[config.mk]
export PLATFORM = ihp-sg13g2
export DESIGN_NAME = i2sout
export DESIGN_NICKNAME = d
export VERILOG_FILES = /design/src/rtl/i2s_pkg.sv /design/src/rtl/i2sout_piso.sv /design/src/rtl/i2sout.sv
export SDC_FILE = /design/constraint.sdc
export NUM_CORES = 1
export LEC_CHECK = 0
export BUFFER_PORTS_ARGS = -buffer_cell sg13g2_buf_2
export CORE_AREA = 18 18 81 84
export CTS_BUF_LIST = sg13g2_buf_2
export CTS_CLUSTER_SIZE = 5
export DETAILED_ROUTE_END_ITERATION = 7
export DIE_AREA = 0 0 99 102
export PLACE_DENSITY = 0.71
export SLEW_MARGIN = 30
export SYNTH_ARGS = -nofsm -noshare
export SYNTH_HDL_FRONTEND = slang
export SYNTH_SLANG_ARGS = --single-unit
[constraint.sdc]
create_clock -name sck -period 0.8 [get_ports sck]
set_input_delay 0.16 -clock sck [delete_from_list [all_inputs] [get_ports sck]]
set_output_delay 0.16 -clock sck [all_outputs]
set_load 0.01 [all_outputs]
[src/rtl/i2s_pkg.sv]
// Shared I2S definitions: channel encoding and slot bit indexing.
package i2s_pkg;

    typedef logic i2s_ch_t;

    localparam i2s_ch_t CH_LEFT  = 1'b1;
    localparam i2s_ch_t CH_RIGHT = 1'b0;

    // Bit of the left-justified slot word driven while the slot counter holds cnt.
    function automatic int unsigned slot_bit_idx(input int unsigned slot_bits,
                                                 input int unsigned cnt);
        return slot_bits - 1 - cnt;
    endfunction

endpackage

[src/rtl/i2sout_piso.sv]
// Parallel-load slot shifter: holds the current slot word and drives it MSB-first,
// left-justified in the slot with zero padding after the LSB.
module i2sout_piso
    import i2s_pkg::*;
#(
    parameter int unsigned BITS_PRECISION = 4,
    parameter int unsigned SLOT_BITS      = BITS_PRECISION,
    parameter int unsigned CNT_W          = 2
) (
    input  logic                      sck,
    input  logic                      rst,
    input  logic                      load,
    input  logic [BITS_PRECISION-1:0] load_word,
    input  logic [CNT_W-1:0]          bit_cnt,
    output logic                      sd
);

    localparam int unsigned PAD_BITS = SLOT_BITS - BITS_PRECISION;

    logic [BITS_PRECISION-1:0] shift;
    logic [SLOT_BITS-1:0]      slot_word;
    logic                      sd_nxt;

    // Select the slot bit for the current count; the pad region reads as zero.
    always_comb begin
        slot_word = SLOT_BITS'(shift) << PAD_BITS;
        sd_nxt    = 1'b0;
        for (int unsigned i = 0; i < SLOT_BITS; i++) begin
            if (i == slot_bit_idx(SLOT_BITS, 32'(bit_cnt))) begin
                sd_nxt = slot_word[i];
            end
        end
    end

    always_ff @(negedge sck or negedge rst) begin
        if (!rst) begin
            shift <= '0;
            sd    <= 1'b0;
        end else begin
            sd <= sd_nxt;
            if (load) begin
                shift <= load_word;
            end
        end
    end

endmodule

[src/rtl/i2sout.sv]
// I2S master transmitter: per-channel hold registers behind a valid/ready handshake,
// ws generation and MSB-first serialisation. Optional macro I2SOUT_REPEAT_ON_UNDERRUN_EN.
module i2sout
    import i2s_pkg::*;
#(
    parameter int unsigned BITS_PRECISION = 4,
    parameter int unsigned SLOT_BITS      = BITS_PRECISION
) (
    input  logic                      sck,
    input  logic                      rst,
    input  logic [BITS_PRECISION-1:0] data_out,
    input  logic                      left_rightn,
    input  logic                      data_valid,
    output logic                      data_ready,
    output logic                      ws,
    output logic                      sd,
    output logic                      underrun
);

    localparam int unsigned      CNT_W    = (SLOT_BITS > 1) ? $clog2(SLOT_BITS) : 1;
    localparam logic [CNT_W-1:0] CNT_LAST = CNT_W'(SLOT_BITS - 1);

    logic [CNT_W-1:0]                bit_cnt;
    logic [1:0][BITS_PRECISION-1:0]  hold;
    logic [1:0]                      full;
    logic [1:0]                      full_nxt;
    logic                            boundary;
    logic                            accept;
    i2s_ch_t                         wr_ch;
    i2s_ch_t                         load_ch;
    logic [BITS_PRECISION-1:0]       load_word;

    always_comb begin
        wr_ch      = left_rightn;
        data_ready = ~full[wr_ch];
        accept     = data_valid & ~full[wr_ch];
        boundary   = (bit_cnt == CNT_LAST);
        load_ch    = ws ? CH_RIGHT : CH_LEFT;
    end

    // An empty hold still carries the last word loaded for that channel.
    always_comb begin
`ifdef I2SOUT_REPEAT_ON_UNDERRUN_EN
        load_word = hold[load_ch];
`else
        load_word = full[load_ch] ? hold[load_ch] : '0;
`endif
    end

    // A same-edge accept into an empty hold wins over the load's clear.
    always_comb begin
        full_nxt = full;
        if (boundary) begin
            full_nxt[load_ch] = 1'b0;
        end
        if (accept) begin
            full_nxt[wr_ch] = 1'b1;
        end
    end

    always_ff @(negedge sck or negedge rst) begin
        if (!rst) begin
            ws       <= 1'b0;
            underrun <= 1'b0;
            bit_cnt  <= CNT_LAST;
            hold     <= '0;
            full     <= '0;
        end else begin
            full <= full_nxt;
            if (accept) begin
                hold[wr_ch] <= data_out;
            end
            if (boundary) begin
                ws       <= ~ws;
                underrun <= ~full[load_ch];
                bit_cnt  <= '0;
            end else begin
                underrun <= 1'b0;
                bit_cnt  <= bit_cnt + CNT_W'(1);
            end
        end
    end

    i2sout_piso #(
        .BITS_PRECISION(BITS_PRECISION),
        .SLOT_BITS     (SLOT_BITS),
        .CNT_W         (CNT_W)
    ) u_piso (
        .sck      (sck),
        .rst      (rst),
        .load     (boundary),
        .load_word(load_word),
        .bit_cnt  (bit_cnt),
        .sd       (sd)
    );

endmodule
==> flow_summary_export.csv, run 1 <==
group,metric,value,unit
power_and_ir_drop,cellLeakagePower,135,nW
setup_path,cp-end-kind,"output pin",
clocking,cts_buffers,5,
synthesis,synth_cell_types,21,
setup_path,worstReg2RegEnd,"hold[2]",
sta,maxSlewHeadroom,93.4,%
synthesis,synth_compound_gate_area_share,9.46,%
power_and_ir_drop,ir_drop,0.00462,V
drt,num_vias,622,
synthesis,ys_seq_elements,19,
clocking,htreeDepth,2,
worst_hold_path,holdPathStages,2,
global_routing,grt_max_degree,9,
power_and_ir_drop,pwr-share-comb,12.5,%
sta,whs,0.303,ns
setup_path,cp_max_fo,2,
setup_path,critPathKind,"flip-flop to output pin",
floorplanning,rows,17,
global_routing,first_global_vias,629,
drt,ant_nets,0,
synthesis,synthXorXnorAreaFrac,1.92,%
synthesis,muxShareOfSynthArea,13.3,%
synthesis,synth-seq-area-share,61.4,%
cells_and_area,fin_util,50.5,%
drt,drt-total-wl,2430,µm
clocking,cts_root_buf,"buf_2",
cells_and_area,fillers,241,
synthesis,synth_comb_area_leader,"multiplexers",
setup_path,path_cells,"and2_1, a21oi_2, buf_2",
floorplanning,floorplan.initialDensity,37.8,%
worst_hold_path,hp-class,"flip-flop to flip-flop",
sta,drv_slew,0,
floorplanning,io-pin-count,12,
synthesis,netlist.area_leader.share,61.4,%
synthesis,syn_inst,65,
floorplanning,die_w,99,µm
power_and_ir_drop,powerDensity,1200,nW/µm²
synthesis,synth_area,1520,µm²
clocking,cts.sinks,19,
sta,finalSetupTns,-1.97,ns
sta,setup-violations-final,14,
global_routing,overflow,0,
cells_and_area,drive_gt1_share,27.7,%
global_routing,grt_pass1_wl,3910,µm
synthesis,synth_ff_type,"dfrbpq_1",
cells_and_area,area_growth,33.7,%
setup_path,startpoint_type,"flip-flop",
sta,drv_fanout,0,
drt,drt-initial-drc-count,24,
place,dp_hpwl,1660,µm
synthesis,synthTopCellsByCount,"19 x dfrbpq_1, 9 x mux2_1, 8 x o21ai_1",
synthesis,synth_largest_area_cell,"dfrbpq_1",
power_and_ir_drop,clkPwrFrac,22.1,%
synthesis,syn_area_per_cell,23.3,µm²
sta,layout_setup_ws,-0.376,ns
sta,fin_skew,0.0121,ns
drt,dr.pass1.iters,4,
sta,hold_viol_final,0,
floorplanning,dieHeight,102,µm
setup_path,cp_slowest_stage_delay,0.18,ns
clocking,clk_latency,0.22,ns
clocking,cts.path.max_buffers,2,
power_and_ir_drop,power_switching,502,µW
worst_hold_path,min_to,"u_piso.shift[1]",
setup_path,path_buf_inv,1,
floorplanning,well_tap_count,0,
worst_hold_path,worst_hold_startpoint,"u_piso.shift[1]",
place,place.gp.congestion,0.491,
setup_path,cp_top_family,"flip-flops",
power_and_ir_drop,p_sw_share,20.6,%
synthesis,syn_nets,73,
global_routing,globalRouteTotalUtil,3.57,%
place,numPortBuffers,11,
synthesis,yosys.area_share.simple,8.26,%
sta,rsz0062_at_grt,"yes",
setup_path,required,0.64,ns
job,max_cap_viol_count,0,
run_status,status,"finished, violations left",
power_and_ir_drop,p_seq_share,65.5,%
drt,drc,0,
floorplanning,fp.dieArea,10100,µm²
setup_path,reg2reg_depth,4,
cells_and_area,diodes,0,
synthesis,synth_area_leaders,"dfrbpq_1 61%, mux2_1 11%, o21ai_1 4.8%",
power_and_ir_drop,p_int,1.93,mW
setup_path,arrival,1.02,ns
sta,tightest_slew,0.167,ns
drt,viasPerCell,5.23,
floorplanning,coreArea,4010,µm²
clocking,clk_pin_slew,0.03,ns
synthesis,yosysWarnings,1,
clocking,hold_buffers,0,
drt,routedWlPerCell,20.4,µm
synthesis,synth_most_common_cell,"dfrbpq_1",
cells_and_area,layout.nets,128,
setup_path,worstReg2RegStart,"full[0]",
setup_path,cp_slowest_cell,"dfrbpq_2",
setup_path,regToRegSetupSlack,-0.03,ns
run_status,violations,"negative setup slack",
global_routing,antenna_found_initial,0,
clocking,cts_tree,"done",
registers in the layout, summed over array words and instances, names as in the netlist:
register	cells
underrun	1
ws	1
bit_cnt	2
hold	8
full	2
u_piso.shift	4
u_piso.sd	1
timing repair:
action | 4_1_cts | 5_1_grt
pin swaps | 1 | 2
resized for setup | 4 | 5
endpoints found under the setup margin | 17 | 18
setup buffers | 6 | 4
power groups by stage:
stage	logic (mW)	registers [mW]	clock network, mW
after floorplan	0.166	1.59	0.106
after global placement	0.267	1.60	0.106
after detailed placement	0.272	1.61	0.106
after CTS	0.289	1.60	0.544
after global routing	0.331	1.61	0.622
final	0.304	1.60	0.538
metrics by stage:
stage	std cells	instance area, µm²	power, mW	setup slack (ns)
5_1_grt	119	2020	2.57	-0.426
3_3_place_gp	87	1730	1.98	-0.377
2_1_floorplan	65	1530	1.87	-0.257
4_1_cts	116	1970	2.43	-0.382
3_5_place_dp	87	1730	1.99	-0.397
6_report	119	2020	2.44	-0.376
layer usage:
metal	GRT usage, %	routed length (µm)	vias to the layer above
Metal2	9.45	1440	266
Metal1	-	-	348
Metal3	5.24	965	8
Metal5	0	0	-
Metal4	0	31	0
worst reg2reg max path: cells and delay by family (launching register included):
family | cells | stage delay, ns
DFF | 1 | 0.19
buffers and inverters | 2 | 0.23
muxes | 1 | 0.16
and+or+nand+nor | 1 | 0.12
placed cells by master (no fill, tap or decap):
| cell | count |
|---|---|
| buf_1 | 13 |
| a21o_1 | 2 |
| buf_2 | 20 |
| mux2_1 | 9 |
| xor2_1 | 1 |
| dfrbpq_2 | 1 |
| mux4_1 | 1 |
| dfrbpq_1 | 18 |
| nand2b_1 | 1 |
| inv_1 | 21 |
| a21oi_1 | 4 |
| buf_16 | 2 |
| nand2_1 | 1 |
| a21oi_2 | 1 |
| nor3_2 | 2 |
| and2_1 | 1 |
| nand2_2 | 1 |
| xnor2_1 | 1 |
| buf_8 | 3 |
| o21ai_1 | 8 |
| inv_8 | 2 |
| nor2_2 | 1 |
| nor2b_1 | 4 |
| nor3_1 | 1 |
how the worst max path moves through the flow:
stage	startpoint	end	slack, ns	cells after the start
finish	full[1]	data_ready	-0.38	3
CTS	full[1]	data_ready	-0.38	3
global placement	data_valid	hold[7]	-0.38	4
detailed placement	data_valid	hold[6]	-0.40	4
global route	full[1]	data_ready	-0.43	3
floorplan	data_valid	hold[4]	-0.26	3
kinds of logic (layout without fill, tap and decap cells):
logic type | Yosys count | in the layout
and+or+nand+nor | 12 | 12
muxes | 10 | 10
AOI/OAI and AO/OA | 15 | 15
DFF | 19 | 19
buffers and inverters | 7 | 61
xor gates and xnor gates | 2 | 2
cell type report:
cell class | instances | area [µm²] | area share, %
clock inverter | 20 | 109 | 5.38
multi-input combinational | 39 | 504 | 24.9
timing repair buffer | 33 | 392 | 19.4
clock buffer | 5 | 45.4 | 2.24
sequential | 19 | 933 | 46.1
inverter | 3 | 41.7 | 2.06
Note: power is estimated with default switching activity, not from simulation.
==> run 2, diff against run 1 <==
ABC_AREA = 1   (was not set)
CELL_PAD_IN_SITES_DETAIL_PLACEMENT = 2   (was not set)
CELL_PAD_IN_SITES_GLOBAL_PLACEMENT = 2   (was not set)
CORE_AREA = not set   (was 18 18 81 84)
CORE_UTILIZATION = 34   (was not set)
DIE_AREA = not set   (was 0 0 99 102)
PLACE_DENSITY = 0.87   (was 0.71)
==> run 2 against run 1 <==
- the run still ends with negative setup slack unresolved
- via count is 28% higher
- sequential share of layout area is 3.8 points lower
- clock skew is 0.012 ns higher
- combinational power barely moved
- final cell count grew 26%
- clock power is 8.0% higher
- largest cell class unchanged
- power up 1.1%
- area after synthesis shrank 0.84%
- final area up 9.2%
- die area increased by 2.0%
==> flow_summary_export.csv, run 2 <==
group,metric,value,unit
cells_and_area,final_common_cell,"inv_1",
drt,drc,0,
place,numPortBuffers,11,
cells_and_area,final_cell_mix,"26 x inv_1, 19 x nand2_1, 17 x dfrbpq_1, 17 x buf_2, 16 x nand2_2",
synthesis,synth_area_leaders,"dfrbpq_1 62%, nand2_1 16%, o21ai_1 6.0%",
cells_and_area,area_growth,47.2,%
power_and_ir_drop,powerDensity,1110,nW/µm²
place,place_area,1800,µm²
worst_hold_path,hp-class,"flip-flop to flip-flop",
place,place.gp.congestion,0.469,
place,dp_hpwl,2310,µm
sta,rsz0062_at_grt,"yes",
drt,num_vias,797,
floorplanning,fp.dieArea,10300,µm²
clocking,cts_tree,"done",
run_status,violations,"negative setup slack",
clocking,cts.sinks,19,
sta,tightest_slew,0.129,ns
drt,routedWlPerCell,24.0,µm
synthesis,yosysWarnings,1,
cells_and_area,top_regs,"hold (8), u_piso.shift (4)",
setup_path,reg2reg_depth,8,
global_routing,globalRouteTotalUtil,5.11,%
power_and_ir_drop,ir_drop,0.00758,V
synthesis,synth-seq-area-share,62.0,%
sta,fin_skew,0.0241,ns
synthesis,syn_area_per_cell,16.7,µm²
synthesis,synth_most_common_cell,"nand2_1",
global_routing,first_global_vias,862,
power_and_ir_drop,cellLeakagePower,136,nW
synthesis,syn_nets,98,
drt,dr.pass1.iters,2,
drt,viasPerCell,5.31,
drt,drt-total-wl,3610,µm
setup_path,cp_max_fo,2,
clocking,cts_root_buf,"buf_2",
synthesis,synthTopCellsByCount,"34 x nand2_1, 19 x dfrbpq_1, 10 x o21ai_1",
clocking,clk_pin_slew,0.05,ns
synthesis,synth_largest_area_cell,"dfrbpq_1",
cells_and_area,layout.nets,159,
setup_path,critPathKind,"flip-flop to output pin",
sta,hold_viol_final,0,
sta,maxSlewHeadroom,94.8,%
setup_path,required,0.64,ns
floorplanning,rows,17,
clocking,htreeDepth,2,
cells_and_area,largest_register,"hold",
floorplanning,dieHeight,101,µm
global_routing,overflow,0,
cells_and_area,fin_area,2210,µm²
synthesis,ys_seq_elements,19,
setup_path,startpoint_type,"flip-flop",
sta,layout_setup_ws,-0.479,ns
floorplanning,die_w,101,µm
floorplanning,well_tap_count,0,
setup_path,crit_start,"full[0]",
setup_path,critPathCapture,"data_ready",
synthesis,synth_area,1500,µm²
job,max_cap_viol_count,0,
clocking,cts_buffers,5,
floorplanning,floorplan.initialDensity,35.6,%
clocking,hold_buffers,0,
cells_and_area,drive_gt1_share,33.3,%
global_routing,grt_pass1_wl,5650,µm
synthesis,synth_ff_type,"dfrbpq_1",
clocking,cts.path.max_buffers,2,
setup_path,worstReg2RegEnd,"u_piso.shift[2]",
sta,drv_slew,0,
setup_path,arrival,1.12,ns
place,place_ws,-0.294,ns
drt,drt-initial-drc-count,36,
setup_path,cp-end-kind,"output pin",
cells_and_area,diodes,0,
synthesis,synth_cell_types,15,
sta,setup-violations-final,17,
global_routing,antenna_found_initial,0,
synthesis,syn_inst,90,
global_routing,grt_max_degree,9,
run_status,status,"finished, violations left",
clocking,clk_latency,0.24,ns
sta,drv_fanout,0,
floorplanning,io-pin-count,12,
cells_and_area,largest_reg_flops,8,
setup_path,regToRegSetupSlack,-0.04,ns
setup_path,worstReg2RegStart,"ws",
floorplanning,coreArea,4230,µm²
drt,ant_nets,0,
synthesis,netlist.area_leader.share,62.0,%
[run 2: final cells by class]
type	instances	area, µm²
fillers	273	2010
repair buffers	37	504
clock inverters	20	109
clock buffers	5	45.4
inverters	8	54.4
multi-input cells	61	564
flip-flops and latches	19	934
[run 2: worst max-delay path: stages (launching register included)]
cell and delay, ns:
dfrbpq_2 0.20, nor2_2 0.03, buf_1 0.06, a21o_1 0.10, buf_2 0.08
[run 2: cell families after synthesis]
group	count (synthesis)	share of synthesized area (%)
flip-flops	19	62.0
XOR/XNOR	2	1.93
buffers and inverters	10	4.35
AND/OR/NAND/NOR	47	24.2
AO/OA/AOI/OAI	12	7.61
[run 2: repair_timing]
action	in CTS	in global routing
resized for setup	8	22
endpoints found under the hold margin	0	0
setup endpoints to repair	17	16
pin swaps	6	8
setup buffers	5	8
[run 2: power by group]
group	switching, mW	total [mW]	internal (mW)
clock	0.379	0.581	0.203
sequential	0.0752	1.58	1.50
combinational	0.150	0.307	0.157
total	0.604	2.46	1.86
[run 2: worst min path at each step]
stage | end | depth (start not counted) | start | slack (ns)
final | u_piso.shift[3] | 2 | u_piso.shift[3] | 0.30
after global routing | u_piso.shift[3] | 2 | u_piso.shift[3] | 0.33
after CTS | u_piso.shift[0] | 2 | u_piso.shift[0] | 0.30
after detailed placement | u_piso.shift[3] | 2 | u_piso.shift[3] | 0.29
after global placement | hold[3] | 2 | hold[3] | 0.28
after floorplan | hold[0] | 2 | hold[0] | 0.27
[run 2: per-stage QoR]
step                      power [mW]  hold slack [ns]  setup TNS [ns]  cells  util [%]
after floorplan                 1.80            0.268           -1.32     90         -
after global placement          1.90            0.278           -4.30    115      42.6
after detailed placement        1.93            0.291           -4.89    115      42.6
after CTS                       2.42            0.300           -1.74    143      49.0
after global routing            2.61            0.327           -2.30    150      52.3
final                           2.46            0.297           -1.72    150      52.3
[run 2: metal layers]
metal,routed length [µm],share of wire (%),up-vias,GRT usage [%]
Metal5,0,0,-,0
Metal4,19,0.53,0,0.0939
Metal3,1300,36,5,6.40
Metal2,2290,64,367,15.2
Metal1,-,-,425,-
==> run 3, diff against run 2 <==
CELL_PAD_IN_SITES_DETAIL_PLACEMENT = not set   (was 2)
CELL_PAD_IN_SITES_GLOBAL_PLACEMENT = not set   (was 2)
CORE_AREA = 18 18 81 84   (was not set)
CORE_UTILIZATION = not set   (was 34)
DIE_AREA = 0 0 99 102   (was not set)
PLACE_DENSITY = 0.69   (was 0.87)
clock period = 1.4 ns   (was 0.8 ns; I/O delays follow)
==> run 3 against run 2 <==
- the flow still finishes with violations (negative setup slack)
- global-route usage down 1.3 points
- routed wire length down 32%
- combinational power down 55%
- largest cell class unchanged
- highest routed layer unchanged
==> flow_summary_export.csv, run 3 (synthesized netlist as in run 2, its figures left out) <==
group,metric,value,unit
run_status,status,"finished, violations left",
run_status,violations,"negative setup slack",
global_routing,grt_pass1_wl,3990,µm
place,numPortBuffers,11,
sta,whs,0.291,ns
sta,layout_setup_ws,-0.219,ns
clocking,cts.path.max_buffers,2,
global_routing,grt_max_degree,9,
global_routing,antenna_found_initial,0,
clocking,clk_pin_slew,0.03,ns
drt,drc,0,
cells_and_area,final_common_cell,"nand2_1",
power_and_ir_drop,cellLeakagePower,138,nW
clocking,cts.sinks,19,
cells_and_area,area_growth,27.4,%
floorplanning,rows,17,
floorplanning,die_w,99,µm
power_and_ir_drop,powerDensity,694,nW/µm²
power_and_ir_drop,clkPwrFrac,22.7,%
global_routing,metal4_usage,0.0940,%
global_routing,overflow,0,
power_and_ir_drop,p_seq_share,67.1,%
sta,tightest_slew,0.192,ns
sta,setup-violations-final,4,
global_routing,top_usage_layer,"Metal2",
sta,drv_fanout,0,
sta,hold_viol_final,0,
clocking,clk_latency,0.23,ns
floorplanning,floorplan.initialDensity,37.5,%
drt,num_vias,717,
place,place_ws,-0.137,ns
setup_path,cp-end-kind,"output pin",
cells_and_area,diodes,0,
sta,fin_skew,0.0148,ns
clocking,htreeDepth,2,
power_and_ir_drop,pwr-share-comb,10.3,%
setup_path,startpoint_type,"flip-flop",
clocking,cts_tree,"done",
floorplanning,dieHeight,102,µm
setup_path,path_cells,"nor2_2, a21o_1, buf_2",
setup_path,cp_slowest_stage_delay,0.19,ns
power_and_ir_drop,p_sw_share,21.6,%
drt,dr.pass1.iters,4,
sta,drv_slew,0,
drt,routedWlPerCell,17.7,µm
global_routing,globalRouteTotalUtil,3.79,%
drt,ant_nets,0,
setup_path,required,1.12,ns
setup_path,arrival,1.34,ns
place,place_area,1710,µm²
clocking,cts_root_buf,"buf_2",
drt,drt-total-wl,2450,µm
floorplanning,io-pin-count,12,
cells_and_area,layout.nets,147,
floorplanning,well_tap_count,0,
drt,viasPerCell,5.20,
worst_hold_path,hp-class,"flip-flop to flip-flop",
clocking,hold_buffers,0,
clocking,cts_buffers,5,
cells_and_area,top_regs,"hold (8), u_piso.shift (4)",
global_routing,first_global_vias,693,
setup_path,cp_max_fo,2,
global_routing,use_metal3,5.65,%
sta,maxSlewHeadroom,92.3,%
sta,finalSetupTns,-0.375,ns
cells_and_area,largest_register,"hold",
cells_and_area,largest_reg_flops,8,
global_routing,grt_util_metal2,9.83,%
job,max_cap_viol_count,0,
cells_and_area,fin_area,1910,µm²
place,dp_hpwl,1720,µm
drt,drt-initial-drc-count,59,
power_and_ir_drop,ir_drop,0.00775,V
power_and_ir_drop,power_switching,287,µW
floorplanning,fp.dieArea,10100,µm²
cells_and_area,drive_gt1_share,20.3,%
setup_path,cp_slowest_cell,"dfrbpq_1",
power_and_ir_drop,totalPowerFinal,1.33,mW
cells_and_area,final_cell_mix,"34 x nand2_1, 25 x inv_1, 17 x dfrbpq_1",
place,place.gp.congestion,0.506,
sta,rsz0062_at_grt,"yes",
power_and_ir_drop,p_int,1.04,mW
floorplanning,coreArea,4010,µm²
setup_path,critPathKind,"flip-flop to output pin",
-- run 3: changes by cell type in the layout (fill, tap and decap cells not counted), sizes merged --
cell / before / now
buf: 42 / 30
-- run 3: cell type report --
cell class	instances	area [µm²]
inverter	8	52.6
clock inverter	20	109
fill	251	2100
multi-input combinational	61	510
sequential	19	934
clock buffer	5	45.4
timing repair buffer	25	263
-- run 3: metal layers --
| layer | part of all wire, % | wire length (µm) |
|---|---|---|
| Metal2 | 57 | 1390 |
| Metal3 | 41 | 1020 |
| Metal4 | 1.5 | 36 |
| Metal5 | 0 | 0 |
-- run 3: final timing paths --
path | slack (ns) | start | cells after the start | to
setup / recovery | -0.22 | full[0] | 3 | data_ready
hold / removal | 0.29 | hold[1] | 2 | hold[1]
setup reg to reg | 0.54 | ws | 6 | u_piso.shift[2]
hold reg to reg | 0.29 | hold[1] | 2 | hold[1]
max in group asynchronous | 0.29 | rst | 2 | u_piso.sd
min in group asynchronous | 0.98 | rst | 1 | hold[6]
-- run 3: power by group through the flow --
stage / combinational [mW] / sequential [mW] / clock [mW]
after detailed placement: 0.130 / 0.895 / 0.0608
after global routing: 0.155 / 0.897 / 0.359
after global placement: 0.126 / 0.893 / 0.0608
after floorplan: 0.0742 / 0.888 / 0.0608
after CTS: 0.136 / 0.891 / 0.304
final: 0.137 / 0.891 / 0.301
-- run 3: metrics by stage --
stage	instances	utilization (%)
2_1_floorplan	90	-
3_3_place_gp	110	42.7
3_5_place_dp	110	42.7
4_1_cts	136	46.9
5_1_grt	138	47.7
6_report	138	47.7
-- run 3: critical path: cells and delay by family, from the launching register on --
family | cells | cell delay [ns]
AND/OR/NAND/NOR | 1 | 0.04
buffers and inverters | 1 | 0.09
flip-flops | 1 | 0.19
AO/OA/AOI/OAI | 1 | 0.11
-- run 3: repair_timing --
action,in CTS,in global routing
pin swaps,1,2
resized for setup,1,4
setup buffers,2,3
endpoints found under the setup margin,4,4
